This design was run with modified .lib files in place of the original ASAP7 PDK's. Gate delays, capacitances and power were changed (see the excerpt below), so these are not the results of the original ASAP7. The PDK's .lef, .gds and wire RC files are unchanged.

File: config.mk
export PLATFORM = asap7
export DESIGN_NAME = seq_alu_flat
export DESIGN_NICKNAME = d
export VERILOG_FILES = /design/src/rtl/seq_alu_if.sv /design/src/rtl/seq_alu.sv /design/src/flat_wrapper.sv
export SDC_FILE = /design/constraint.sdc
export NUM_CORES = 1
export LEC_CHECK = 0
export BUFFER_PORTS_ARGS = -buffer_cell BUFx2_ASAP7_75t_R
export CORE_MARGIN = 2
export CORE_UTILIZATION = 50
export CORNER = TC
export CTS_BUF_LIST = BUFx8_ASAP7_75t_R
export DETAILED_ROUTE_END_ITERATION = 8
export HOLD_SLACK_MARGIN = 15.0
export PLACE_DENSITY_LB_ADDON = 0.2
export SLEW_MARGIN = 20
export SYNTH_ARGS = -nofsm -noshare
export SYNTH_HDL_FRONTEND = slang
export SYNTH_SLANG_ARGS = --single-unit
export TC_NLDM_LIB_FILES = /design/modified/asap7sc7p5t_AO_RVT_TT_nldm_211120.lib /design/modified/asap7sc7p5t_INVBUF_RVT_TT_nldm_220122.lib /design/modified/asap7sc7p5t_OA_RVT_TT_nldm_211120.lib /design/modified/asap7sc7p5t_SIMPLE_RVT_TT_nldm_211120.lib /design/modified/asap7sc7p5t_SEQ_RVT_TT_nldm_220123.lib
export TNS_END_PERCENT = 20
File: constraint.sdc
# times in ps, capacitances in fF
create_clock -name clk -period 1620 [get_ports clk]
set_input_delay 162 -clock clk [delete_from_list [all_inputs] [get_ports clk]]
set_output_delay 162 -clock clk [all_outputs]
set_load 2 [all_outputs]
File: src/rtl/seq_alu_if.sv
// seq_alu_if: operand/result bundle for seq_alu.
//
// Handshake: a transfer on either side happens at a rising clk edge where the
// producer's valid and the consumer's ready are both high. A producer keeps its
// payload stable while valid is high and ready is low. Ready may depend
// combinationally on the opposite side's ready (in_ready follows out_ready
// while a result is being held), but never on the same side's valid.
//
// Signals:
//   in_valid / in_ready         input-side handshake
//   A, B, ALUcode, shamt        operands, opcode, immediate shift amount
//   out_valid / out_ready       output-side handshake
//   result, fzero, fsign,       registered result and flags
//   fcarry, fequal
//
// Modports:
//   master : the upstream/downstream environment (drives operands, out_ready)
//   slave  : the ALU itself
interface seq_alu_if #(
  parameter int WIDTH   = 32,
  parameter int SHAMT_W = $clog2(WIDTH)
);
  logic               in_valid;
  logic               in_ready;
  logic [WIDTH-1:0]   A;
  logic [WIDTH-1:0]   B;
  logic [3:0]         ALUcode;
  logic [SHAMT_W-1:0] shamt;
  logic               out_valid;
  logic               out_ready;
  logic [WIDTH-1:0]   result;
  logic               fzero;
  logic               fsign;
  logic               fcarry;
  logic               fequal;

  modport master (
    output in_valid, A, B, ALUcode, shamt, out_ready,
    input  in_ready, out_valid, result, fzero, fsign, fcarry, fequal
  );

  modport slave (
    input  in_valid, A, B, ALUcode, shamt, out_ready,
    output in_ready, out_valid, result, fzero, fsign, fcarry, fequal
  );
endinterface

File: src/rtl/seq_alu.sv
// seq_alu: registered ALU with valid/ready on both sides.
//
// Single-cycle opcodes produce their result one edge after acceptance. MUL
// (ALUcode 0110) runs a shift-add multiplier for WIDTH cycles and returns the
// low WIDTH bits of the unsigned product. A held result can be replaced by a
// new single-cycle result in the same cycle it is consumed, giving one op per
// cycle when the consumer keeps out_ready high.
//
// Ports:
//   clk        rising-edge clock
//   rst        asynchronous, active-low reset
//   flush      synchronous abort; drops any in-flight or held operation
//   bus        seq_alu_if.slave (operands, opcode, result, flags, handshakes)
//   state_dbg  current FSM state (0 IDLE, 1 MUL, 2 DONE)
module seq_alu #(
  parameter int WIDTH   = 32,
  parameter int SHAMT_W = $clog2(WIDTH)
) (
  input  logic       clk,
  input  logic       rst,
  input  logic       flush,
  seq_alu_if.slave   bus,
  output logic [1:0] state_dbg
);

  typedef enum logic [1:0] {
    S_IDLE = 2'd0,
    S_MUL  = 2'd1,
    S_DONE = 2'd2
  } state_t;

  localparam logic [3:0] OP_FWD  = 4'b0000;
  localparam logic [3:0] OP_ADD  = 4'b0001;
  localparam logic [3:0] OP_AND  = 4'b0010;
  localparam logic [3:0] OP_XOR  = 4'b0011;
  localparam logic [3:0] OP_SUB  = 4'b0100;
  localparam logic [3:0] OP_NEG  = 4'b0101;
  localparam logic [3:0] OP_MUL  = 4'b0110;
  localparam logic [3:0] OP_SLLV = 4'b1000;
  localparam logic [3:0] OP_SRLV = 4'b1010;
  localparam logic [3:0] OP_SRAV = 4'b1011;
  localparam logic [3:0] OP_SLL  = 4'b1100;
  localparam logic [3:0] OP_SRL  = 4'b1110;
  localparam logic [3:0] OP_SRA  = 4'b1111;

  localparam logic [WIDTH:0]     ONE_W    = {{WIDTH{1'b0}}, 1'b1};
  localparam logic [SHAMT_W-1:0] LAST_CNT = SHAMT_W'(WIDTH - 1);
  localparam logic [SHAMT_W-1:0] CNT_ONE  = SHAMT_W'(1);

  state_t state_q, state_d;

  logic accept;
  logic is_mul;

  // Multiplier state: {hi_q, lo_q} is the running product; lo_q starts as
  // the multiplier and is shifted out LSB first as product bits shift in.
  logic [WIDTH-1:0]   mcand_q;
  logic [WIDTH-1:0]   hi_q;
  logic [WIDTH-1:0]   lo_q;
  logic [SHAMT_W-1:0] cnt_q;
  logic               eq_q;
  logic [WIDTH:0]     step_sum;
  logic [WIDTH-1:0]   hi_n;
  logic [WIDTH-1:0]   lo_n;
  logic               mul_last;

  // Single-cycle datapath
  logic [SHAMT_W-1:0] amt;
  logic [WIDTH:0]     wide;
  logic [WIDTH:0]     shl_w;
  logic [WIDTH:0]     shr_w;
  logic [WIDTH:0]     sra_w;
  logic [WIDTH-1:0]   sc_res;
  logic               sc_carry;

  // Output register next values
  logic               load_out;
  logic [WIDTH-1:0]   res_d;
  logic               fcarry_d;
  logic               fequal_d;

  logic [WIDTH-1:0]   result_q;
  logic               fzero_q;
  logic               fsign_q;
  logic               fcarry_q;
  logic               fequal_q;

  // ---------------------------------------------------------------------------
  // Handshake
  // ---------------------------------------------------------------------------
  // rst is folded in so in_ready is low for the whole time reset is asserted,
  // and high in the first cycle after release without waiting for an edge.
  assign bus.in_ready  = rst & ~flush &
                         ((state_q == S_IDLE) | ((state_q == S_DONE) & bus.out_ready));
  assign bus.out_valid = (state_q == S_DONE);
  assign accept        = bus.in_valid & bus.in_ready;
  assign is_mul        = (bus.ALUcode == OP_MUL);

  assign state_dbg = state_q;

  // ---------------------------------------------------------------------------
  // FSM
  // ---------------------------------------------------------------------------
  always_ff @(posedge clk or negedge rst) begin
    if (!rst) begin
      state_q <= S_IDLE;
    end else begin
      state_q <= state_d;
    end
  end

  always_comb begin
    state_d = state_q;
    if (flush) begin
      state_d = S_IDLE;
    end else begin
      case (state_q)
        S_IDLE: begin
          if (accept) state_d = is_mul ? S_MUL : S_DONE;
        end
        S_MUL: begin
          if (mul_last) state_d = S_DONE;
        end
        S_DONE: begin
          if (accept) begin
            state_d = is_mul ? S_MUL : S_DONE;
          end else if (bus.out_ready) begin
            state_d = S_IDLE;
          end
        end
        default: state_d = S_IDLE;
      endcase
    end
  end

  // ---------------------------------------------------------------------------
  // Shift-add multiplier step
  // ---------------------------------------------------------------------------
  // Add the multiplicand into the high half when the current multiplier bit
  // is set, then shift the whole {carry, hi, lo} right by one.
  always_comb begin
    step_sum = {1'b0, hi_q} + (lo_q[0] ? {1'b0, mcand_q} : {(WIDTH+1){1'b0}});
    hi_n     = step_sum[WIDTH:1];
    lo_n     = {step_sum[0], lo_q[WIDTH-1:1]};
  end

  assign mul_last = (state_q == S_MUL) && (cnt_q == LAST_CNT);

  always_ff @(posedge clk or negedge rst) begin
    if (!rst) begin
      mcand_q <= '0;
      hi_q    <= '0;
      lo_q    <= '0;
      cnt_q   <= '0;
      eq_q    <= 1'b0;
    end else if (accept && is_mul) begin
      mcand_q <= bus.A;
      hi_q    <= '0;
      lo_q    <= bus.B;
      cnt_q   <= '0;
      eq_q    <= (bus.A == bus.B);
    end else if (state_q == S_MUL) begin
      hi_q    <= hi_n;
      lo_q    <= lo_n;
      cnt_q   <= cnt_q + CNT_ONE;
    end
  end

  // ---------------------------------------------------------------------------
  // Single-cycle operations
  // ---------------------------------------------------------------------------
  // Immediate shifts have ALUcode[2]=1, variable shifts take the amount from B.
  assign amt = bus.ALUcode[2] ? bus.shamt : bus.B[SHAMT_W-1:0];

  // Each shift is done one bit wider than the operand so the last bit shifted
  // out lands in the extra position; a zero amount leaves a zero there.
  always_comb begin
    shl_w = {1'b0, bus.A} << amt;
    shr_w = {bus.A, 1'b0} >> amt;
    sra_w = $unsigned($signed({bus.A, 1'b0}) >>> amt);
  end

  always_comb begin
    sc_res   = bus.A;
    sc_carry = 1'b0;
    wide     = '0;
    case (bus.ALUcode)
      OP_FWD: begin
        sc_res = bus.A;
      end
      OP_ADD: begin
        wide     = {1'b0, bus.A} + {1'b0, bus.B};
        sc_res   = wide[WIDTH-1:0];
        sc_carry = wide[WIDTH];
      end
      OP_AND: begin
        sc_res = bus.A & bus.B;
      end
      OP_XOR: begin
        sc_res = bus.A ^ bus.B;
      end
      OP_SUB: begin
        // Carry of A + ~B + 1: set when no borrow occurs.
        wide     = {1'b0, bus.A} + {1'b0, ~bus.B} + ONE_W;
        sc_res   = wide[WIDTH-1:0];
        sc_carry = wide[WIDTH];
      end
      OP_NEG: begin
        wide     = {1'b0, ~bus.B} + ONE_W;
        sc_res   = wide[WIDTH-1:0];
        sc_carry = wide[WIDTH];
      end
      OP_SLL, OP_SLLV: begin
        sc_res   = shl_w[WIDTH-1:0];
        sc_carry = shl_w[WIDTH];
      end
      OP_SRL, OP_SRLV: begin
        sc_res   = shr_w[WIDTH:1];
        sc_carry = shr_w[0];
      end
      OP_SRA, OP_SRAV: begin
        sc_res   = sra_w[WIDTH:1];
        sc_carry = sra_w[0];
      end
      default: begin
        sc_res   = bus.A;
        sc_carry = 1'b0;
      end
    endcase
  end

  // ---------------------------------------------------------------------------
  // Output register
  // ---------------------------------------------------------------------------
  // Loaded either by a single-cycle acceptance or by the final multiply step.
  // Flush suppresses the multiply completion (acceptance is already blocked).
  always_comb begin
    load_out = 1'b0;
    res_d    = sc_res;
    fcarry_d = sc_carry;
    fequal_d = (bus.A == bus.B);
    if (accept && !is_mul) begin
      load_out = 1'b1;
    end else if (mul_last && !flush) begin
      load_out = 1'b1;
      res_d    = lo_n;
      fcarry_d = |hi_n;
      fequal_d = eq_q;
    end
  end

  always_ff @(posedge clk or negedge rst) begin
    if (!rst) begin
      result_q <= '0;
      fzero_q  <= 1'b0;
      fsign_q  <= 1'b0;
      fcarry_q <= 1'b0;
      fequal_q <= 1'b0;
    end else if (load_out) begin
      result_q <= res_d;
      fzero_q  <= (res_d == '0);
      fsign_q  <= res_d[WIDTH-1];
      fcarry_q <= fcarry_d;
      fequal_q <= fequal_d;
    end
  end

  assign bus.result = result_q;
  assign bus.fzero  = fzero_q;
  assign bus.fsign  = fsign_q;
  assign bus.fcarry = fcarry_q;
  assign bus.fequal = fequal_q;

endmodule

File: src/flat_wrapper.sv
// flat-port wrapper written by rule: the top's interface ports become plain ports
module seq_alu_flat 
#(
  parameter int WIDTH   = 32,
  parameter int SHAMT_W = $clog2(WIDTH)
)
  (clk, rst, flush, state_dbg, bus_in_valid, bus_A, bus_B, bus_ALUcode, bus_shamt, bus_out_ready, bus_in_ready, bus_out_valid, bus_result, bus_fzero, bus_fsign, bus_fcarry, bus_fequal);
  seq_alu_if #(.WIDTH(WIDTH), .SHAMT_W(SHAMT_W)) bus_i ();
  input  logic clk;
  input  logic rst;
  input  logic flush;
  output logic [1:0] state_dbg;
  input wire logic [$bits(bus_i.in_valid)-1:0] bus_in_valid;
  input wire logic [$bits(bus_i.A)-1:0] bus_A;
  input wire logic [$bits(bus_i.B)-1:0] bus_B;
  input wire logic [$bits(bus_i.ALUcode)-1:0] bus_ALUcode;
  input wire logic [$bits(bus_i.shamt)-1:0] bus_shamt;
  input wire logic [$bits(bus_i.out_ready)-1:0] bus_out_ready;
  output wire logic [$bits(bus_i.in_ready)-1:0] bus_in_ready;
  output wire logic [$bits(bus_i.out_valid)-1:0] bus_out_valid;
  output wire logic [$bits(bus_i.result)-1:0] bus_result;
  output wire logic [$bits(bus_i.fzero)-1:0] bus_fzero;
  output wire logic [$bits(bus_i.fsign)-1:0] bus_fsign;
  output wire logic [$bits(bus_i.fcarry)-1:0] bus_fcarry;
  output wire logic [$bits(bus_i.fequal)-1:0] bus_fequal;
  assign bus_i.in_valid = bus_in_valid;
  assign bus_i.A = bus_A;
  assign bus_i.B = bus_B;
  assign bus_i.ALUcode = bus_ALUcode;
  assign bus_i.shamt = bus_shamt;
  assign bus_i.out_ready = bus_out_ready;
  assign bus_in_ready = bus_i.in_ready;
  assign bus_out_valid = bus_i.out_valid;
  assign bus_result = bus_i.result;
  assign bus_fzero = bus_i.fzero;
  assign bus_fsign = bus_i.fsign;
  assign bus_fcarry = bus_i.fcarry;
  assign bus_fequal = bus_i.fequal;
  seq_alu #(.WIDTH(WIDTH), .SHAMT_W(SHAMT_W)) u_core (.clk(clk), .rst(rst), .flush(flush), .bus(bus_i), .state_dbg(state_dbg));
endmodule
File: asap7_excerpts/config.mk
# From asap7/config.mk (excerpt)
# The design's config.mk overrides what is set with ?=.
export DONT_USE_CELLS          = *x1p*_ASAP7* *xp*_ASAP7*
export DONT_USE_CELLS          += SDF* ICG*
export IO_PLACER_H             ?= M4
export IO_PLACER_V             ?= M5
export MIN_ROUTING_LAYER       ?= M2
export MIN_CLK_ROUTING_LAYER   ?= M4
export MAX_ROUTING_LAYER       ?= M7
File: asap7_excerpts/tech.lef
# From asap7/lef/asap7_tech_1x_201209.lef (excerpt)
LAYER M1
  TYPE ROUTING ;
  DIRECTION VERTICAL ;
  PITCH 0.036 ;
  WIDTH 0.018 ;
END M1
LAYER M2
  TYPE ROUTING ;
  DIRECTION HORIZONTAL ;
  WIDTH 0.018 ;
  PITCH 0.045 0.036 ;
END M2
LAYER M3
  TYPE ROUTING ;
  DIRECTION VERTICAL ;
  PITCH 0.036 ;
  WIDTH 0.018 ;
END M3
LAYER M4
  TYPE ROUTING ;
  DIRECTION HORIZONTAL ;
  PITCH 0.048 ;
  WIDTH 0.024 ;
END M4
LAYER M5
  TYPE ROUTING ;
  DIRECTION VERTICAL ;
  PITCH 0.048 ;
  WIDTH 0.024 ;
END M5
LAYER M6
  TYPE ROUTING ;
  DIRECTION HORIZONTAL ;
  PITCH 0.064 ;
  WIDTH 0.032 ;
END M6
LAYER M7
  TYPE ROUTING ;
  DIRECTION VERTICAL ;
  PITCH 0.064 ;
  WIDTH 0.032 ;
  TYPE ROUTING ;
  DIRECTION VERTICAL ;
END M7
# From asap7/lef/asap7sc7p5t_28_R_1x_220121a.lef (excerpt)
SITE asap7sc7p5t
  CLASS CORE ;
  SIZE 0.054 BY 0.270 ;
END asap7sc7p5t
File: asap7_excerpts/setRC.tcl
# From asap7/setRC.tcl (excerpt)
# Resistance in kohm and capacitance in fF, per um of wire. Final timing uses extracted values instead.
set_layer_rc -layer M2 -resistance 4.62311E-02 -capacitance 1.84542E-01
set_layer_rc -layer M3 -resistance 3.63251E-02 -capacitance 1.53955E-01
set_layer_rc -layer M4 -resistance 2.03083E-02 -capacitance 1.89434E-01
set_layer_rc -layer M5 -resistance 1.93005E-02 -capacitance 1.71593E-01
set_layer_rc -layer M6 -resistance 1.18619E-02 -capacitance 1.76146E-01
set_layer_rc -layer M7 -resistance 1.25311E-02 -capacitance 1.47030E-01
set_wire_rc -signal -resistance 3.23151E-02 -capacitance 1.73323E-01
set_wire_rc -clock -resistance 5.13971E-02 -capacitance 1.44549E-01
File: asap7_excerpts/modified/cells.lib
/* modified .lib: these are not the original PDK's values */
/* Excerpt of the modified library that the flow read. Cells: for some kinds of gate, the type with
   the most instances after synthesis of the first run. Some cells of the worst setup path after
   layout of the first run are included. Some of that path's arcs have their delay table, with only
   the index points near the path's slews and loads. Of an arc's conditions, only those that set its
   delay on the path are kept. Further tables are examples, with their first few index points only.
   Units and nominal conditions, the same in each file, are given once. Everything else is left out.
   */
/* /design/modified/asap7sc7p5t_AO_RVT_TT_nldm_211120.lib (modified) */
library (asap7sc7p5t_AO_RVT_TT_nldm_211120) {
  delay_model : table_lookup;
  capacitive_load_unit (1,ff);
  leakage_power_unit : "1pW";
  time_unit : "1ps";
  voltage_unit : "1V";
  nom_voltage : 0.7;
  lu_table_template (delay_template_7x7_x1) {
    variable_1 : input_net_transition;
    variable_2 : total_output_net_capacitance;
  }
  power_lut_template (power_template_7x7_x1) {
    variable_1 : input_transition_time;
    variable_2 : total_output_net_capacitance;
  }
  cell (AO21x1_ASAP7_75t_R) {
    area : 0.08748;
    leakage_power () {
      value : 232.959;
    }
    pin (Y) {
      direction : output;
      function : "(A1 * A2) + (B)";
      max_capacitance : 46.08;
      timing () {
        related_pin : "A2";
        timing_sense : positive_unate;
        timing_type : combinational;
        cell_fall (delay_template_7x7_x1) {
          index_1 ("160, 320");
          index_2 ("2.88, 5.76");
          values ( \
            "52.1132, 61.7746", \
            "65.9062, 75.8383" \
          );
        }
      }
      internal_power () {
        related_pin : "B";
        when : "(!A1 * !A2)";
        rise_power (power_template_7x7_x1) {
          index_1 ("5, 10");
          index_2 ("0.72, 1.44");
          values ( \
            "0.0960184, 0.0998697", \
            "0.0920664, 0.0957001" \
          );
        }
      }
    }
    pin (A1) {
      direction : input;
      capacitance : 0.550465;
      rise_capacitance : 0.550465;
      fall_capacitance : 0.542004;
    }
    pin (A2) {
      direction : input;
      capacitance : 0.56432;
      rise_capacitance : 0.56432;
      fall_capacitance : 0.563914;
    }
    pin (B) {
      direction : input;
      capacitance : 0.56503;
      rise_capacitance : 0.558865;
      fall_capacitance : 0.56503;
    }
  }
}
/* /design/modified/asap7sc7p5t_INVBUF_RVT_TT_nldm_220122.lib (modified) */
library (asap7sc7p5t_INVBUF_RVT_TT_nldm_211120) {
  lu_table_template (delay_template_7x7_x1) {
    variable_1 : input_net_transition;
    variable_2 : total_output_net_capacitance;
  }
  cell (BUFx2_ASAP7_75t_R) {
    area : 0.0729;
    leakage_power () {
      value : 129.605;
    }
    pin (Y) {
      direction : output;
      function : "A";
      max_capacitance : 92.16;
      timing () {
        related_pin : "A";
        timing_sense : positive_unate;
        timing_type : combinational;
        cell_fall (delay_template_7x7_x1) {
          index_1 ("5, 10");
          index_2 ("1.44, 2.88");
          values ( \
            "15.6987, 18.29", \
            "17.1312, 19.741" \
          );
        }
      }
    }
    pin (A) {
      direction : input;
      capacitance : 0.454137;
      rise_capacitance : 0.454137;
      fall_capacitance : 0.454095;
    }
  }
  cell (INVx1_ASAP7_75t_R) {
    area : 0.04374;
    leakage_power () {
      value : 87.4815;
    }
    pin (Y) {
      direction : output;
      function : "!A";
      max_capacitance : 46.08;
      timing () {
        related_pin : "A";
        timing_sense : negative_unate;
        timing_type : combinational;
        cell_rise (delay_template_7x7_x1) {
          index_1 ("5, 10, 20");
          index_2 ("0.72, 1.44");
          values ( \
            "5.24943, 7.47935", \
            "6.61151, 8.82808", \
            "8.81083, 11.6041" \
          );
        }
      }
    }
    pin (A) {
      direction : input;
      capacitance : 0.539337;
      rise_capacitance : 0.539337;
      fall_capacitance : 0.539093;
    }
  }
}
/* /design/modified/asap7sc7p5t_OA_RVT_TT_nldm_211120.lib (modified) */
library (asap7sc7p5t_OA_RVT_TT_nldm_211120) {
  lu_table_template (delay_template_7x7_x1) {
    variable_1 : input_net_transition;
    variable_2 : total_output_net_capacitance;
  }
  cell (OA211x2_ASAP7_75t_R) {
    area : 0.11664;
    leakage_power () {
      value : 245.591;
    }
    pin (Y) {
      direction : output;
      function : "(A1 * B * C) + (A2 * B * C)";
      max_capacitance : 92.16;
    }
    pin (A1) {
      direction : input;
      capacitance : 0.566187;
      rise_capacitance : 0.560423;
      fall_capacitance : 0.566187;
    }
    pin (A2) {
      direction : input;
      capacitance : 0.599613;
      rise_capacitance : 0.599315;
      fall_capacitance : 0.599613;
    }
    pin (B) {
      direction : input;
      capacitance : 0.456822;
      rise_capacitance : 0.456822;
      fall_capacitance : 0.449557;
    }
    pin (C) {
      direction : input;
      capacitance : 0.469167;
      rise_capacitance : 0.469167;
      fall_capacitance : 0.459193;
    }
  }
  cell (OAI22x1_ASAP7_75t_R) {
    area : 0.1458;
    pin (Y) {
      direction : output;
      function : "(!A1 * !A2) + (!B1 * !B2)";
      max_capacitance : 46.08;
      timing () {
        related_pin : "B1";
        timing_sense : negative_unate;
        timing_type : combinational;
        when : "(A1 * A2 * !B2)";
        cell_rise (delay_template_7x7_x1) {
          index_1 ("20, 40, 80");
          index_2 ("0.72, 1.44");
          values ( \
            "15.4287, 18.2236", \
            "19.2695, 22.5753", \
            "24.7692, 28.8998" \
          );
        }
      }
    }
    pin (A1) {
      direction : input;
      capacitance : 1.24151;
      rise_capacitance : 1.2229;
      fall_capacitance : 1.24151;
    }
    pin (A2) {
      direction : input;
      capacitance : 1.40151;
      rise_capacitance : 1.40151;
      fall_capacitance : 1.3993;
    }
    pin (B1) {
      direction : input;
      capacitance : 1.13535;
      rise_capacitance : 1.1334;
      fall_capacitance : 1.13535;
    }
    pin (B2) {
      direction : input;
      capacitance : 1.30128;
      rise_capacitance : 1.30128;
      fall_capacitance : 1.28331;
    }
  }
}
/* /design/modified/asap7sc7p5t_SIMPLE_RVT_TT_nldm_211120.lib (modified) */
library (asap7sc7p5t_SIMPLE_RVT_TT_nldm_211120) {
  lu_table_template (delay_template_7x7_x1) {
    variable_1 : input_net_transition;
    variable_2 : total_output_net_capacitance;
  }
  power_lut_template (power_template_7x7_x1) {
    variable_1 : input_transition_time;
    variable_2 : total_output_net_capacitance;
  }
  cell (AND2x2_ASAP7_75t_R) {
    area : 0.08748;
    leakage_power () {
      value : 157.275;
    }
    pin (Y) {
      direction : output;
      function : "(A * B)";
      max_capacitance : 92.16;
      timing () {
        related_pin : "A";
        timing_sense : positive_unate;
        timing_type : combinational;
        cell_rise (delay_template_7x7_x1) {
          index_1 ("5, 10");
          index_2 ("1.44, 2.88");
          values ( \
            "20.4065, 24.1694", \
            "21.6785, 25.4301" \
          );
        }
      }
    }
    pin (A) {
      direction : input;
      capacitance : 0.420494;
      rise_capacitance : 0.420494;
      fall_capacitance : 0.40899;
    }
    pin (B) {
      direction : input;
      capacitance : 0.4579;
      rise_capacitance : 0.457642;
      fall_capacitance : 0.4579;
    }
  }
  cell (MAJx2_ASAP7_75t_R) {
    area : 0.13122;
    leakage_power () {
      value : 371.651;
    }
    pin (Y) {
      direction : output;
      function : "(A * B) + (A * C) + (B * C)";
      max_capacitance : 92.16;
      timing () {
        related_pin : "A";
        timing_sense : positive_unate;
        timing_type : combinational;
        cell_rise (delay_template_7x7_x1) {
          index_1 ("5, 10, 20");
          index_2 ("1.44, 2.88, 5.76");
          values ( \
            "16.5729, 19.5138, 24.507", \
            "17.7011, 20.6361, 25.6291", \
            "20.1749, 23.0984, 28.0908" \
          );
        }
      }
    }
    pin (A) {
      direction : input;
      capacitance : 0.693237;
      rise_capacitance : 0.692815;
      fall_capacitance : 0.693237;
    }
    pin (B) {
      direction : input;
      capacitance : 1.30814;
      rise_capacitance : 1.29777;
      fall_capacitance : 1.30814;
    }
    pin (C) {
      direction : input;
      capacitance : 1.11245;
      rise_capacitance : 1.11245;
      fall_capacitance : 1.11149;
    }
  }
  cell (NAND2x1_ASAP7_75t_R) {
    area : 0.08748;
    leakage_power () {
      value : 122.256;
    }
    pin (Y) {
      direction : output;
      function : "(!A) + (!B)";
      max_capacitance : 46.08;
      timing () {
        related_pin : "A";
        timing_sense : negative_unate;
        timing_type : combinational;
        cell_rise (delay_template_7x7_x1) {
          index_1 ("40, 80, 160");
          index_2 ("11.52, 23.04, 46.08");
          values ( \
            "65.6336, 110.826, 200.587", \
            "80.8106, 125.433, 215.027", \
            "109.715, 155.64, 245.057" \
          );
        }
      }
    }
    pin (A) {
      direction : input;
      capacitance : 1.17832;
      rise_capacitance : 1.17832;
      fall_capacitance : 1.13523;
    }
    pin (B) {
      direction : input;
      capacitance : 1.17849;
      rise_capacitance : 1.17672;
      fall_capacitance : 1.17849;
    }
  }
  cell (NOR2x1_ASAP7_75t_R) {
    area : 0.08748;
    leakage_power () {
      value : 120.632;
    }
    pin (Y) {
      direction : output;
      function : "(!A * !B)";
      max_capacitance : 46.08;
      timing () {
        related_pin : "A";
        timing_sense : negative_unate;
        timing_type : combinational;
        cell_rise (delay_template_7x7_x1) {
          index_1 ("5, 10");
          index_2 ("0.72, 1.44, 2.88");
          values ( \
            "6.64724, 8.65669, 12.6153", \
            "7.72415, 9.74946, 13.7287" \
          );
        }
      }
    }
    pin (A) {
      direction : input;
      capacitance : 1.01137;
      rise_capacitance : 0.97338;
      fall_capacitance : 1.01137;
    }
    pin (B) {
      direction : input;
      capacitance : 1.02735;
      rise_capacitance : 1.02735;
      fall_capacitance : 1.02486;
    }
  }
  cell (OR3x1_ASAP7_75t_R) {
    area : 0.08748;
    leakage_power () {
      value : 129.41;
    }
    pin (Y) {
      direction : output;
      function : "(A) + (B) + (C)";
      max_capacitance : 46.08;
    }
    pin (A) {
      direction : input;
      capacitance : 0.496868;
      rise_capacitance : 0.496868;
      fall_capacitance : 0.495106;
    }
    pin (B) {
      direction : input;
      capacitance : 0.464572;
      rise_capacitance : 0.455064;
      fall_capacitance : 0.464572;
    }
    pin (C) {
      direction : input;
      capacitance : 0.464812;
      rise_capacitance : 0.454417;
      fall_capacitance : 0.464812;
    }
  }
  cell (OR4x1_ASAP7_75t_R) {
    area : 0.10206;
    pin (Y) {
      direction : output;
      function : "(A) + (B) + (C) + (D)";
      max_capacitance : 46.08;
      timing () {
        related_pin : "B";
        timing_sense : positive_unate;
        timing_type : combinational;
        cell_fall (delay_template_7x7_x1) {
          index_1 ("10, 20, 40");
          index_2 ("0.72, 1.44, 2.88, 5.76");
          values ( \
            "37.4765, 41.8, 48.7908, 60.4897", \
            "39.7885, 44.1005, 51.0905, 62.7985", \
            "44.7075, 49.005, 56.038, 67.7329" \
          );
        }
      }
    }
    pin (A) {
      direction : input;
      capacitance : 0.500787;
      rise_capacitance : 0.500787;
      fall_capacitance : 0.497698;
    }
    pin (B) {
      direction : input;
      capacitance : 0.463558;
      rise_capacitance : 0.454502;
      fall_capacitance : 0.463558;
    }
    pin (C) {
      direction : input;
      capacitance : 0.460133;
      rise_capacitance : 0.451104;
      fall_capacitance : 0.460133;
    }
    pin (D) {
      direction : input;
      capacitance : 0.476475;
      rise_capacitance : 0.466025;
      fall_capacitance : 0.476475;
    }
  }
  cell (TIEHIx1_ASAP7_75t_R) {
    area : 0.04374;
    leakage_power () {
      value : 0.903138;
    }
    pin (H) {
      direction : output;
      function : "1";
    }
  }
  cell (XNOR2x2_ASAP7_75t_R) {
    area : 0.16038;
    leakage_power () {
      value : 300.402;
    }
    pin (Y) {
      direction : output;
      function : "(A * B) + (!A * !B)";
      max_capacitance : 92.16;
      timing () {
        related_pin : "A";
        timing_sense : positive_unate;
        timing_type : combinational;
        when : "B";
        cell_rise (delay_template_7x7_x1) {
          index_1 ("5, 10, 20");
          index_2 ("1.44, 2.88, 5.76");
          values ( \
            "13.6299, 15.9301, 19.8804", \
            "14.3485, 16.6485, 20.5995", \
            "15.7478, 18.0401, 21.9765" \
          );
        }
      }
      internal_power () {
        related_pin : "B";
        when : "!A";
        rise_power (power_template_7x7_x1) {
          index_1 ("5, 10");
          index_2 ("1.44, 2.88, 5.76");
          values ( \
            "0.66598, 0.676639, 0.687114", \
            "0.660596, 0.670813, 0.680904" \
          );
        }
      }
    }
    pin (A) {
      direction : input;
      capacitance : 0.953202;
      rise_capacitance : 0.949025;
      fall_capacitance : 0.953202;
    }
    pin (B) {
      direction : input;
      capacitance : 0.921541;
      rise_capacitance : 0.921541;
      fall_capacitance : 0.819055;
    }
  }
}
/* /design/modified/asap7sc7p5t_SEQ_RVT_TT_nldm_220123.lib (modified) */
library (asap7sc7p5t_SEQ_RVT_TT_nldm_220123) {
  lu_table_template (delay_template_7x7) {
    variable_1 : input_net_transition;
    variable_2 : total_output_net_capacitance;
  }
  power_lut_template (passive_power_template_7x1) {
    variable_1 : input_transition_time;
  }
  cell (DFFASRHQNx1_ASAP7_75t_R) {
    area : 0.37908;
    leakage_power () {
      value : 352.037;
    }
    pin (QN) {
      direction : output;
      function : "IQN";
      max_capacitance : 46.08;
      timing () {
        related_pin : "CLK";
        timing_sense : non_unate;
        timing_type : rising_edge;
        cell_rise (delay_template_7x7) {
          index_1 ("5, 10, 20");
          index_2 ("0.72, 1.44");
          values ( \
            "54.876, 60.4257", \
            "56.7214, 62.2693", \
            "60.3117, 65.8781" \
          );
        }
      }
    }
    pin (CLK) {
      direction : input;
      capacitance : 0.59714;
      rise_capacitance : 0.59714;
      fall_capacitance : 0.594814;
      internal_power () {
        when : "(!D * !RESETN * !SETN * !QN)";
        rise_power (passive_power_template_7x1) {
          index_1 ("5, 10");
          values ( \
            "0.237642, 0.235056" \
          );
        }
      }
    }
    pin (D) {
      direction : input;
      capacitance : 0.724566;
      rise_capacitance : 0.724566;
      fall_capacitance : 0.720794;
    }
    pin (RESETN) {
      direction : input;
      capacitance : 0.954329;
      rise_capacitance : 0.954329;
      fall_capacitance : 0.951148;
    }
    pin (SETN) {
      direction : input;
      capacitance : 1.39249;
      rise_capacitance : 1.38964;
      fall_capacitance : 1.39249;
    }
    ff (IQN,IQNN) {
      clear : "!SETN";
      clocked_on : "CLK";
      next_state : "!D";
      preset : "!RESETN";
    }
  }
}
# results with the modified .lib
# The excerpt's cells in the synthesized netlist of the first run
# synth_cells_by_type
cell	n	total_area_um2
AO21x1	341	29.831
BUFx2	264	19.246
AND2x2	218	19.071
INVx1	160	6.998
DFFASRHQNx1	139	52.692
NOR2x1	138	12.072
XNOR2x2	125	20.048
OA211x2	118	13.764
NAND2x1	108	9.448
OR3x1	93	8.136
MAJx2	52	6.823
OR4x1	44	4.491
OAI22x1	12	1.750
TIEHIx1	1	0.044
other types (27)	960	120.402
all cells	2773	324.813

# Worst setup path after layout of the first run, arc by arc
# Extracted parasitics: loads include the wires, and delays are computed at the effective capacitance, not at the whole load.
# layout_path_start
path_type	input port to flip-flop
input_arrival_ps	162.0
# layout_path_arcs
cell	pins	edge_in_out	wire_delay_in_ps	in_slew_ps	fanout	load_fF	arc_delay_ps	out_arrival_ps
BUFx2	A to Y	fall to fall	0.0	0.1	1	0.59	12.8	174.8
BUFx3	A to Y	fall to fall	0.0	5.8	68	51.91	50.7	225.6
NAND2x1	A to Y	fall to rise	11.3	122.5	34	21.10	129.9	366.8
OAI21x1	B to Y	rise to fall	4.5	212.8	1	0.58	26.9	398.2
BUFx3	A to Y	fall to fall	0.0	34.2	82	66.73	60.8	459.1
AO21x1	A2 to Y	fall to fall	43.3	196.5	8	5.74	64.7	567.1
AO32x1	A2 to Y	fall to fall	0.5	45.5	1	0.62	36.4	603.9
OR4x1	B to Y	fall to fall	0.0	10.9	2	1.64	42.9	646.9
OA33x2	A2 to Y	fall to fall	0.3	22.2	1	1.60	43.1	690.2
OA21x2	A1 to Y	fall to fall	0.4	17.5	2	1.09	25.1	715.6
OR5x1	C to Y	fall to fall	0.1	9.8	1	0.80	47.2	762.9
OR3x1	B to Y	fall to fall	0.1	17.4	1	1.13	34.3	797.3
OR5x1	B to Y	fall to fall	0.2	15.7	1	1.79	51.7	849.1
OR5x1	D to Y	fall to fall	0.3	26.5	1	1.27	55.6	905.0
OAI22x1	B1 to Y	fall to rise	0.1	21.5	1	1.07	17.1	922.2
# layout_capture
t_arrival_ps	922.3
required_ps	1652.7
setup_slack_ps	730.4

# results with the modified .lib
==> summary.md, run 1 <==
| Metric | Value |
|---|---|
| CTS HTree Levels | 4 |
| Crit-path max FO | 82 |
| Drt wl/cell | 3.664 um |
| PD cells | 2393 mW/mm^2 |
| Die Span X | 29.49 um |
| Via density | 9.831 |
| Period minus WS final | 889.6 ps |
| Layout cell share with drive strength beyond 1 | 37.62% |
| Buffers plus inverters on the worst setup path | 3 |
| Leakage | 357.7 nW |
| DRT iter0 DRCs | 1135 |
| Antenna-violating nets left | 0 |
| Reg-to-Reg Start | u_core.state_dbg[1] |
| Overall routing resource usage | 14.71% |
| Fin nets | 2883 |
| M4 WL | 2133 um |
| Total length of routed wires | 11170 um |
| Synth Register Bits | 139 |
| WHS | 61.36 ps |
| Most used cell, CP | OR5x1 |
| Post-DP HPWL | 8358 um |
| Count of cell types in the netlist | 41 |
| DRC Markers | 0 |
| TritonCTS buffer count | 17 |
| Hold Startpoint | u_core.bus.fequal |
| Clk root buf | BUFx8 |
| Routed M2 length | 3475 um |
| Detailed-route via count | 29960 |
| First-pass GRT wire length | 15740 um |
| Post-synth top area share | 16.22% |
| Largest net degree at the start of global routing | 101 |
| F_max | 1124 MHz |
| Max-slew violation count | 0 |
| Max-cap violation count | 0 |
| WL M3 | 5047 um |
| Max VDD drop | 0.001048 V |
| DP Worst Slack | 711.0 ps |
| Ant diodes | 0 |
| RSZ-0062 raised after global routing | no |
| # rows | 93 |
| Critical path class | input pin to register |
| Clock Latency Late Sink | 60 ps |
| I/O Pins | 118 |
| Clk buf depth | 2 |
| Commonest non-fill, non-tap cell in the layout | AO21x1 |
| Syn Inst Count | 2773 |
| Area Overhead vs Synth | 3.120% |
| Placed cells | 3014 |
| Number of global-route vias before repair | 25070 |
| GRT overflow | 0 |
| Worst min path class | register to register |
| # fillers | 3502 |
| Setup Buffers After CTS | 0 |
| Synthesized area per cell | 0.1171 um^2 |
| CTS Hold Bufs | 0 |
| CTS sink count | 139 |
| Crit path DAT | 922 ps |
| Rel. slew slack | 18.11% |
| Initial core utilization | 50.86% |
| CTS resizes | 0 |
| PortBufs | 117 |
| CP Capture Type | register |
| Core Area | 638.6 um^2 |
| Crit share post-route | 54.91% |
| Critical-path top delay cell | NAND2x1 |
| Largest area contributor in the netlist | DFFASRHQNx1 |
| Synth async-reset ratio | 100.0% |
| Drt pass-1 iters | 5 |
| Sequential area share after synthesis | 16.22% |
| RR Endpoint | u_core.bus.fzero |
| Cells along the critical path | BUFx2 -> BUFx3 -> NAND2x1 -> OAI21x1 -> BUFx3 -> AO21x1 -> AO32x1 -> OR4x1 -> OA33x2 -> OA21x2 -> OR5x1 -> OR3x1 -> OR5x1 -> OR5x1 -> OAI22x1 |
| Setup slack after layout | 730.4 ps |
| Reg2Reg Depth | 13 |
| Worst Tran Pin Value | 262.0 ps |
| Startpoint Class | input pin |
| Total negative setup slack | 0 ps |
| Most frequent cells in the layout | AO21x1, AND2x2, INVx1, AND3x1 |
| Worst EP required | 1653 ps |
| Status | finished clean |
| Endpoints failing hold | 0 |
| Hold path depth | 1 |
| Crit-path leading delay family | simple AND/OR/NAND/NOR gates |
| Post-synth top flop | DFFASRHQNx1 |
| Yosys Warn Count | 1 |
| Worst-case clock skew | 7.018 ps |
| Final Setup Violations | 0 |
| GPL Wtd Cong | 0.7069 |
| Clock-pin slew on the worst setup and hold paths | 19 ps |
| Synth Cell Area | 324.8 um^2 |
| Worst reg2reg setup slack | 951 ps |
| Top cells by area, synth | DFFASRHQNx1, AO21x1, XNOR2x2, BUFx2, AND2x2 |
| CTS tree | done |
| Hold EP | u_core.bus.fequal |
| Die Area | 869.5 um^2 |
| Finished Layout Cells | 3048 |
| Die Y | 29.49 um |
| Power consumption | 0.8016 mW |
| Critical path's largest stage delay | 130 ps |
## layout make-up
cell class / count / area, um^2 / share of cell area (%)
multi-input cells: 2204 / 245.4 / 73.26
well taps: 233 / 6.794 / 2.028
repair buffers: 141 / 11.42 / 3.408
tie cells: 139 / 6.080 / 1.815
clock buffers: 17 / 2.974 / 0.8880
clock inverters: 15 / 2.595 / 0.7748
inverters: 160 / 6.998 / 2.089
flip-flops and latches: 139 / 52.69 / 15.73
## layer usage
layer / vias to the layer above / track usage [%] / part of all wire [%]
M7: - / 0.09646 / 0.054
M6: 4 / 0.1895 / 0.31
M5: 28 / 3.897 / 4.2
M4: 424 / 7.701 / 19
M3: 3250 / 28.00 / 45
M2: 16150 / 32.47 / 31
M1: 10110 / - / -
## worst reg2reg max path, stage by stage, from the launching register on
cell and delay [ps]:
DFFASRHQNx1 59, BUFx3 47, OR2x2 50, AND4x1 43, NAND2x1 11, OR2x2 54
AND2x2 97, AO21x1 40, AO221x1 35, OR5x1 52, OR3x1 34, OR5x1 52
OR5x1 56, OAI22x1 17
## logic make-up (layout without fill, tap and decap cells)
logic type	count (synthesis)	in the layout	synth area share (%)
simple gates	914	914	25.67
other cells	1	139	0.01347
buf+inv	429	333	8.214
compound gates	1057	1057	38.80
xor+xnor	178	178	8.793
flops	139	139	16.22
fa+ha+maj	55	55	2.289
## where the power goes
part	leakage [nW]	internal [mW]	switching (mW)	total (mW)
logic	321	0.293	0.246	0.539
registers	29.2	0.117	0.0387	0.156
clock network	7.46	0.0528	0.0542	0.107
total	358	0.463	0.339	0.802
## registers in the layout, indices dropped and copies added (netlist names)
| register | count |
|---|---|
| u_core.hi_q | 32 |
| u_core.lo_q | 32 |
| u_core.mcand_q | 32 |
| u_core.bus.result | 31 |
| u_core.cnt_q | 5 |
| u_core.state_dbg | 2 |
| u_core.bus.fcarry | 1 |
| u_core.bus.fequal | 1 |
| u_core.bus.fsign | 1 |
| u_core.bus.fzero | 1 |
| u_core.eq_q | 1 |
## cell usage after synthesis (5+ instances only)
library cell  count
AO21x1          341
BUFx2           264
AND2x2          218
INVx1           160
AND3x1          144
DFFASRHQNx1     139
NOR2x1          138
XNOR2x2         125
OA211x2         118
OA21x2          114
NAND2x1         108
OR3x1            93
AO32x1           88
OR2x2            85
AO221x1          81
OA22x2           57
AOI21x1          54
MAJx2            52
XOR2x2           52
OAI21x1          49
OR4x1            44
AND4x1           37
AO211x2          33
AO22x1           32
OR5x1            22
AOI211x1         19
AOI22x1          19
AO31x2           18
NOR3x1           14
OAI22x1          12
OA31x2            9
AOI221x1          7
NAND3x1           6
AND5x1            5
BUFx3             5
## how the worst max path moves through the flow
stage / start / end / slack (ps) / depth (start not counted)
2_1_floorplan: u_core.lo_q[0] / u_core.bus.fcarry / 910 / 20
3_3_place_gp: bus_ALUcode[2] / u_core.bus.fzero / 722 / 15
3_5_place_dp: bus_ALUcode[2] / u_core.bus.fzero / 711 / 15
4_1_cts: bus_ALUcode[2] / u_core.bus.fzero / 774 / 15
5_1_grt: bus_ALUcode[2] / u_core.bus.fzero / 748 / 15
6_report: bus_ALUcode[2] / u_core.bus.fzero / 730 / 15
## stage by stage
| stage | instance area [um^2] | util (%) |
|---|---|---|
| floorplan | 330.8 | - |
| global placement | 328.4 | 51.43 |
| detailed placement | 328.7 | 51.47 |
| CTS | 334.3 | 52.35 |
| global route | 334.9 | 52.45 |
| finish | 334.9 | 52.45 |
(Power assumes the default switching activity.)
==> run 2, diff against run 1 <==
==> constraint.sdc (replaced) <==
# times in ps, capacitances in fF
create_clock -name clk -period 730 [get_ports clk]
set_input_delay 73 -clock clk [delete_from_list [all_inputs] [get_ports clk]]
set_output_delay 73 -clock clk [all_outputs]
set_load 2 [all_outputs]
# results with the modified .lib
==> summary.md, run 2 (synthesis results as in run 1) <==
| Metric | Value |
|---|---|
| Status | finished clean (unchanged) |
| Critical path class | input pin to register (unchanged) |
| Number of global-route vias before repair | 25450 (was 25070) |
| Crit share post-route | 84.56% |
| Top flop regs | u_core.hi_q: 32 flops, u_core.lo_q: 32 flops, u_core.mcand_q: 32 flops (unchanged) |
| Setup slack after layout | 112.7 ps (was 730.4 ps) |
| Clock-pin slew on the worst setup and hold paths | 19 ps (about the same) |
| PD cells | 5290 mW/mm^2 (was 2393 mW/mm^2) |
| Ant diodes | 0 (unchanged) |
| Fin nets | 2910 (was 2883) |
| Initial core utilization | 50.86% (unchanged) |
| Core Area | 638.6 um^2 (unchanged) |
| RSZ-0062 raised after global routing | no (unchanged) |
| Max-slew violation count | 0 (unchanged) |
| Clock Latency Late Sink | 58 ps (was 60 ps) |
| Clk buf depth | 2 (unchanged) |
| Via density | 9.889 (was 9.831) |
| GPL Wtd Cong | 0.7195 (was 0.7069) |
| DRT iter0 DRCs | 1009 (was 1135) |
| Total length of routed wires | 11420 um (was 11170 um) |
| GRT overflow | 0 (unchanged) |
| Worst Tran Pin Value | 261.3 ps (was 262.0 ps) |
| Endpoints failing hold | 0 (unchanged) |
| CTS tree | done (unchanged) |
| CTS sink count | 139 (unchanged) |
| First-pass GRT wire length | 16060 um (was 15740 um) |
| Leakage | 361.6 nW (was 357.7 nW) |
| I/O Pins | 118 (unchanged) |
| Worst min path class | input pin to asynchronous set/reset pin (was register to register) |
| Die Span X | 29.49 um (unchanged) |
| Setup Buffers After CTS | 0 (unchanged) |
| Reg2Reg Depth | 13 (unchanged) |
| CTS Hold Bufs | 0 (unchanged) |
| DP Worst Slack | 74.46 ps (was 711.0 ps) |
| Area Overhead vs Synth | 4.049% (was 3.120%) |
| CTS HTree Levels | 4 (unchanged) |
| Final Setup Violations | 0 (unchanged) |
| Die Y | 29.49 um (unchanged) |
| Max VDD drop | 0.002369 V (was 0.001048 V) |
| Total negative setup slack | 0 ps (unchanged) |
| Most frequent cells in the layout | AO21x1, AND2x2, INVx1, AND3x1 (unchanged) |
| DRC Markers | 0 (unchanged) |
| Antenna-violating nets left | 0 (unchanged) |
| Rel. slew slack | 18.34% (was 18.11%) |
| Max-cap violation count | 0 (unchanged) |
| TritonCTS buffer count | 17 (unchanged) |
| # rows | 93 (unchanged) |
| F_max | 1620 MHz |
| Period minus WS final | 617.3 ps |
| PortBufs | 117 (unchanged) |
| Drt wl/cell | 3.713 um (was 3.664 um) |
| Post-DP HPWL | 8653 um (was 8358 um) |
| Largest net degree at the start of global routing | 113 (was 101) |
| Clk root buf | BUFx8 (unchanged) |
| Detailed-route via count | 30410 (was 29960) |
| Worst EP required | 762 ps (was 1653 ps) |
| Commonest non-fill, non-tap cell in the layout | AO21x1 (unchanged) |
| Crit-path max FO | 23 (was 82) |
| Layout cell share with drive strength beyond 1 | 38.18% (was 37.62%) |
| Startpoint Class | input pin (unchanged) |
| CTS resizes | 0 (unchanged) |
| Overall routing resource usage | 15.07% (was 14.71%) |
| Die Area | 869.5 um^2 (unchanged) |
| Crit path DAT | 649 ps (was 922 ps) |
| CP Capture Type | register (unchanged) |
| Worst-case clock skew | 4.778 ps (was 7.018 ps) |
| Drt pass-1 iters | 5 (unchanged) |
-- run 2: power breakdown --
group / internal, mW / switching (mW) / total [mW]
logic: 0.652 / 0.547 / 1.20
clock network: 0.118 / 0.123 / 0.241
registers: 0.260 / 0.0877 / 0.348
-- run 2: critical path: stages --
cell and delay (ps):
BUFx2 36, INVx1 33, OA21x2 56, NAND2x1 76, BUFx3 42, OA22x2 30, AO21x1 22, OA211x2 34
OR5x1 53, AO21x1 30, AO22x1 29, OR5x1 48, OR5x1 53, OAI22x1 17
-- run 2: cell type report --
class                   instances  area, um^2
inverters                     160       6.998
repair buffers                168       13.95
tie cells                     139       6.080
flip-flops and latches        139       52.69
clock buffers                  17       2.974
well taps                     233       6.794
fillers                      3481       300.7
multi-input cells            2204       245.4
clock inverters                15       3.076
-- run 2: metal layers --
layer / vias to the layer above / GRT usage, % / wire length, um
M1: 10160 / - / -
M2: 16300 / 33.72 / 3631
M3: 3463 / 27.59 / 5014
M4: 462 / 8.179 / 2198
M5: 23 / 4.607 / 544
M6: 0 / 0.2738 / 31
M7: - / 0 / 0
-- run 2: path summary, 6_finish.rpt --
| path | startpoint | to | slack [ps] |
|---|---|---|---|
| max in group asynchronous | rst | u_core.hi_q[23] | 511 |
| hold reg to reg | u_core.bus.fequal | u_core.bus.fequal | 63 |
| min in group clk | bus_out_ready | u_core.state_dbg[1] | 38 |
| setup reg to reg | u_core.lo_q[0] | u_core.bus.fcarry | 124 |
| hold / removal | rst | u_core.lo_q[9] | 21 |
| setup / recovery | bus_B[1] | u_core.bus.fzero | 113 |
-- run 2: through the flow --
| stage | power [mW] | hold WS [ps] | instances | utilization [%] | area (um^2) |
|---|---|---|---|---|---|
| after floorplan | 1.388 | 50.36 | 2911 | - | 330.8 |
| after global placement | 1.516 | 61.63 | 3041 | 51.87 | 331.3 |
| after detailed placement | 1.525 | 62.80 | 3041 | 51.87 | 331.3 |
| after CTS | 1.766 | 16.52 | 3073 | 52.82 | 337.3 |
| after global routing | 1.830 | 17.93 | 3075 | 52.92 | 338.0 |
| final | 1.788 | 21.46 | 3075 | 52.92 | 338.0 |
==> run 3, diff against run 2 <==
==> constraint.sdc (replaced) <==
# times in ps, capacitances in fF
create_clock -name clk -period 514 [get_ports clk]
set_input_delay 51.4 -clock clk [delete_from_list [all_inputs] [get_ports clk]]
set_output_delay 51.4 -clock clk [all_outputs]
set_load 2 [all_outputs]
# results with the modified .lib
==> summary.md, run 3 (synthesis results as in run 1) <==
| Metric | Value |
|---|---|
| # rows | 93 (unchanged) |
| Detailed-route via count | 32600 (was 30410) |
| PortBufs | 117 (unchanged) |
| TritonCTS buffer count | 17 (unchanged) |
| Crit-path max FO | 34 (was 23) |
| Total length of routed wires | 11870 um (was 11420 um) |
| CTS tree | done (unchanged) |
| M4 WL | 2413 um (was 2198 um) |
| RSZ-0062 raised after global routing | yes (was no) |
| Worst EP required | 563 ps (was 762 ps) |
| Core Area | 638.6 um^2 (unchanged) |
| Most frequent cells in the layout | BUFx3, AO21x1, AND2x2, INVx1, AND3x1 (was AO21x1, AND2x2, INVx1, AND3x1) |
| Die Y | 29.49 um (unchanged) |
| Placed cells | 3596 (was 3041) |
| Most used cell, CP | BUFx3 (was OR5x1) |
| Setup slack after layout | -21.07 ps (was 112.7 ps) |
| Clk root buf | BUFx8 (unchanged) |
| WL M3 | 5390 um (was 5014 um) |
| Die Area | 869.5 um^2 (unchanged) |
| Fin nets | 3468 (was 2910) |
| First-pass GRT wire length | 16910 um (was 16060 um) |
| Clock-pin slew on the worst setup and hold paths | 18 ps (was 19 ps) |
| Period minus WS final | 535.1 ps |
| Worst-case clock skew | 6.511 ps (was 4.778 ps) |
| Layout cell share with drive strength beyond 1 | 48.38% (was 38.18%) |
| Critical-path top delay cell | DFFASRHQNx1 (was NAND2x1) |
| Final Cell Area | 390.3 um^2 (was 338.0 um^2) |
| Finished Layout Cells | 3633 (was 3075) |
| GPL Wtd Cong | 0.7302 (was 0.7195) |
| Cells along the critical path | BUFx3 -> BUFx6f -> INVx2 -> BUFx3 -> AO21x1 -> OA21x2 -> AO32x1 -> AO21x1 -> BUFx3 -> AOI22x1 -> OAI21x1 -> BUFx6f -> OR3x1 -> AND3x1 -> OR3x1 -> OR4x1 -> AO32x1 (was BUFx2 -> INVx1 -> OA21x2 -> NAND2x1 -> BUFx3 -> OA22x2 -> AO21x1 -> OA211x2 -> OR5x1 -> AO21x1 -> AO22x1 -> OR5x1 -> OR5x1 -> OAI22x1) |
| F_max | 1869 MHz |
| Leakage | 436.2 nW (was 361.6 nW) |
| Clk buf depth | 2 (unchanged) |
| Status | complete, but fails checks (was finished clean) |
| Final Setup Violations | 1 (was 0) |
| Max-cap violation count | 0 (unchanged) |
| Worst Tran Pin Value | 156.2 ps (was 261.3 ps) |
| Critical path class | register to register (was input pin to register) |
| Crit path DAT | 584 ps (was 649 ps) |
| CTS HTree Levels | 4 (unchanged) |
| CTS sink count | 139 (unchanged) |
| Max VDD drop | 0.003900 V (was 0.002369 V) |
| Final core occ | 61.12% (was 52.92%) |
| Worst min path class | input pin to asynchronous set/reset pin (unchanged) |
| Drt wl/cell | 3.267 um (was 3.713 um) |
| Max-slew violation count | 0 (unchanged) |
| Via density | 8.973 (was 9.889) |
| Initial core utilization | 50.86% (unchanged) |
| Endpoints failing hold | 0 (unchanged) |
| Crit share post-route | 104.1% |
| Rel. slew slack | 51.20% (was 18.34%) |
| Power consumption | 2.837 mW (was 1.788 mW) |
| DRT iter0 DRCs | 1112 (was 1009) |
| Overall routing resource usage | 15.75% (was 15.07%) |
| DRC Markers | 0 (unchanged) |
| Largest net degree at the start of global routing | 106 (was 113) |
| Antenna-violating nets left | 0 (unchanged) |
| Violated checks | setup timing |
| Die Span X | 29.49 um (unchanged) |
| Post-DP HPWL | 9713 um (was 8653 um) |
| CP Capture Type | register (unchanged) |
| PD cells | 7268 mW/mm^2 (was 5290 mW/mm^2) |
| Drt pass-1 iters | 5 (unchanged) |
| Commonest non-fill, non-tap cell in the layout | BUFx3 (was AO21x1) |
| Startpoint Class | register (was input pin) |
| I/O Pins | 118 (unchanged) |
| DP Area | 384.3 um^2 (was 331.3 um^2) |
| Number of global-route vias before repair | 27870 (was 25450) |
| Routed M2 length | 3462 um (was 3631 um) |
| Clock Latency Late Sink | 59 ps (was 58 ps) |
| Ant diodes | 0 (unchanged) |
| # fillers | 3580 (was 3481) |
| Area Overhead vs Synth | 20.17% (was 4.049%) |
| Critical path's largest stage delay | 64 ps (was 76 ps) |
| GRT overflow | 0 (unchanged) |
| Top flop regs | u_core.hi_q: 32 flops, u_core.lo_q: 32 flops, u_core.mcand_q: 32 flops (unchanged) |
## run 3: changes by cell type in the layout (fill, tap and decap cells not counted), moves of 2 or more
cell	before	now
INVx4	3	1
BUFx3	41	521
INVx6	2	7
BUFx6f	8	84
CKINVDCx6p67	5	0
## run 3: power breakdown
part	switching, mW	total [mW]	internal [mW]
clock	0.167	0.334	0.166
sequential	0.105	0.474	0.369
combinational	0.843	2.03	1.19
total	1.12	2.84	1.72
## run 3: final cells by class
type | instances | area [um^2] | share of cell area [%]
multi-input combinational | 2204 | 245.4 | 62.87
clock buffer | 17 | 2.974 | 0.7620
tie | 139 | 6.080 | 1.558
timing repair buffer | 726 | 67.21 | 17.22
inverter | 160 | 7.013 | 1.797
clock inverter | 15 | 2.158 | 0.5528
tap | 233 | 6.794 | 1.741
sequential | 139 | 52.69 | 13.50
## run 3: what timing repair did
| item | in CTS | in global routing |
|---|---|---|
| setup endpoints to repair | 1 | 2 |
| setup buffers | 0 | 2 |
| endpoints found under the hold margin | 1 | 0 |
| hold buffers | 1 | 0 |
| pin swaps | 2 | 3 |
| gates resized for setup | 1 | 2 |
## run 3: through the flow
| step | worst slack [ps] | hold slack (ps) | TNS (ps) |
|---|---|---|---|
| finish | -21.07 | 18.81 | -21.07 |
| global route | -38.13 | 18.02 | -38.13 |
| CTS | -25.07 | 19.73 | -25.07 |
| detailed placement | -50.54 | 61.99 | -79.51 |
| global placement | -51.13 | 61.95 | -77.04 |
| floorplan | -72.26 | 28.76 | -140.5 |
## run 3: worst paths after layout
kind / depth (start not counted) / endpoint / slack, ps / from
max in group asynchronous: 5 / u_core.mcand_q[31] / 322 / rst
worst max register to register: 17 / u_core.bus.fcarry / -21 / u_core.lo_q[0]
worst min register to register: 1 / u_core.bus.fequal / 61 / u_core.bus.fequal
worst min-delay path: 2 / u_core.bus.result[15] / 19 / rst
min in group clk: 3 / u_core.state_dbg[0] / 24 / flush
worst max-delay path: 17 / u_core.bus.fcarry / -21 / u_core.lo_q[0]
## run 3: critical path: cells and delay by family (launching register included)
family                 cells  cell delay [ps]
AOI/OAI and AO/OA          7              196
and+or+nand+nor            4              135
buffers and inverters      6              122
DFF                        1               64
## run 3: metal layers
| layer | GRT usage [%] | vias up | share of wire, % |
|---|---|---|---|
| M1 | - | 11280 | - |
| M2 | 33.69 | 17310 | 29 |
| M3 | 30.24 | 3510 | 45 |
| M4 | 8.873 | 455 | 20 |
| M5 | 4.548 | 44 | 4.8 |
| M6 | 0 | 0 | 0.29 |
| M7 | 0 | - | 0 |
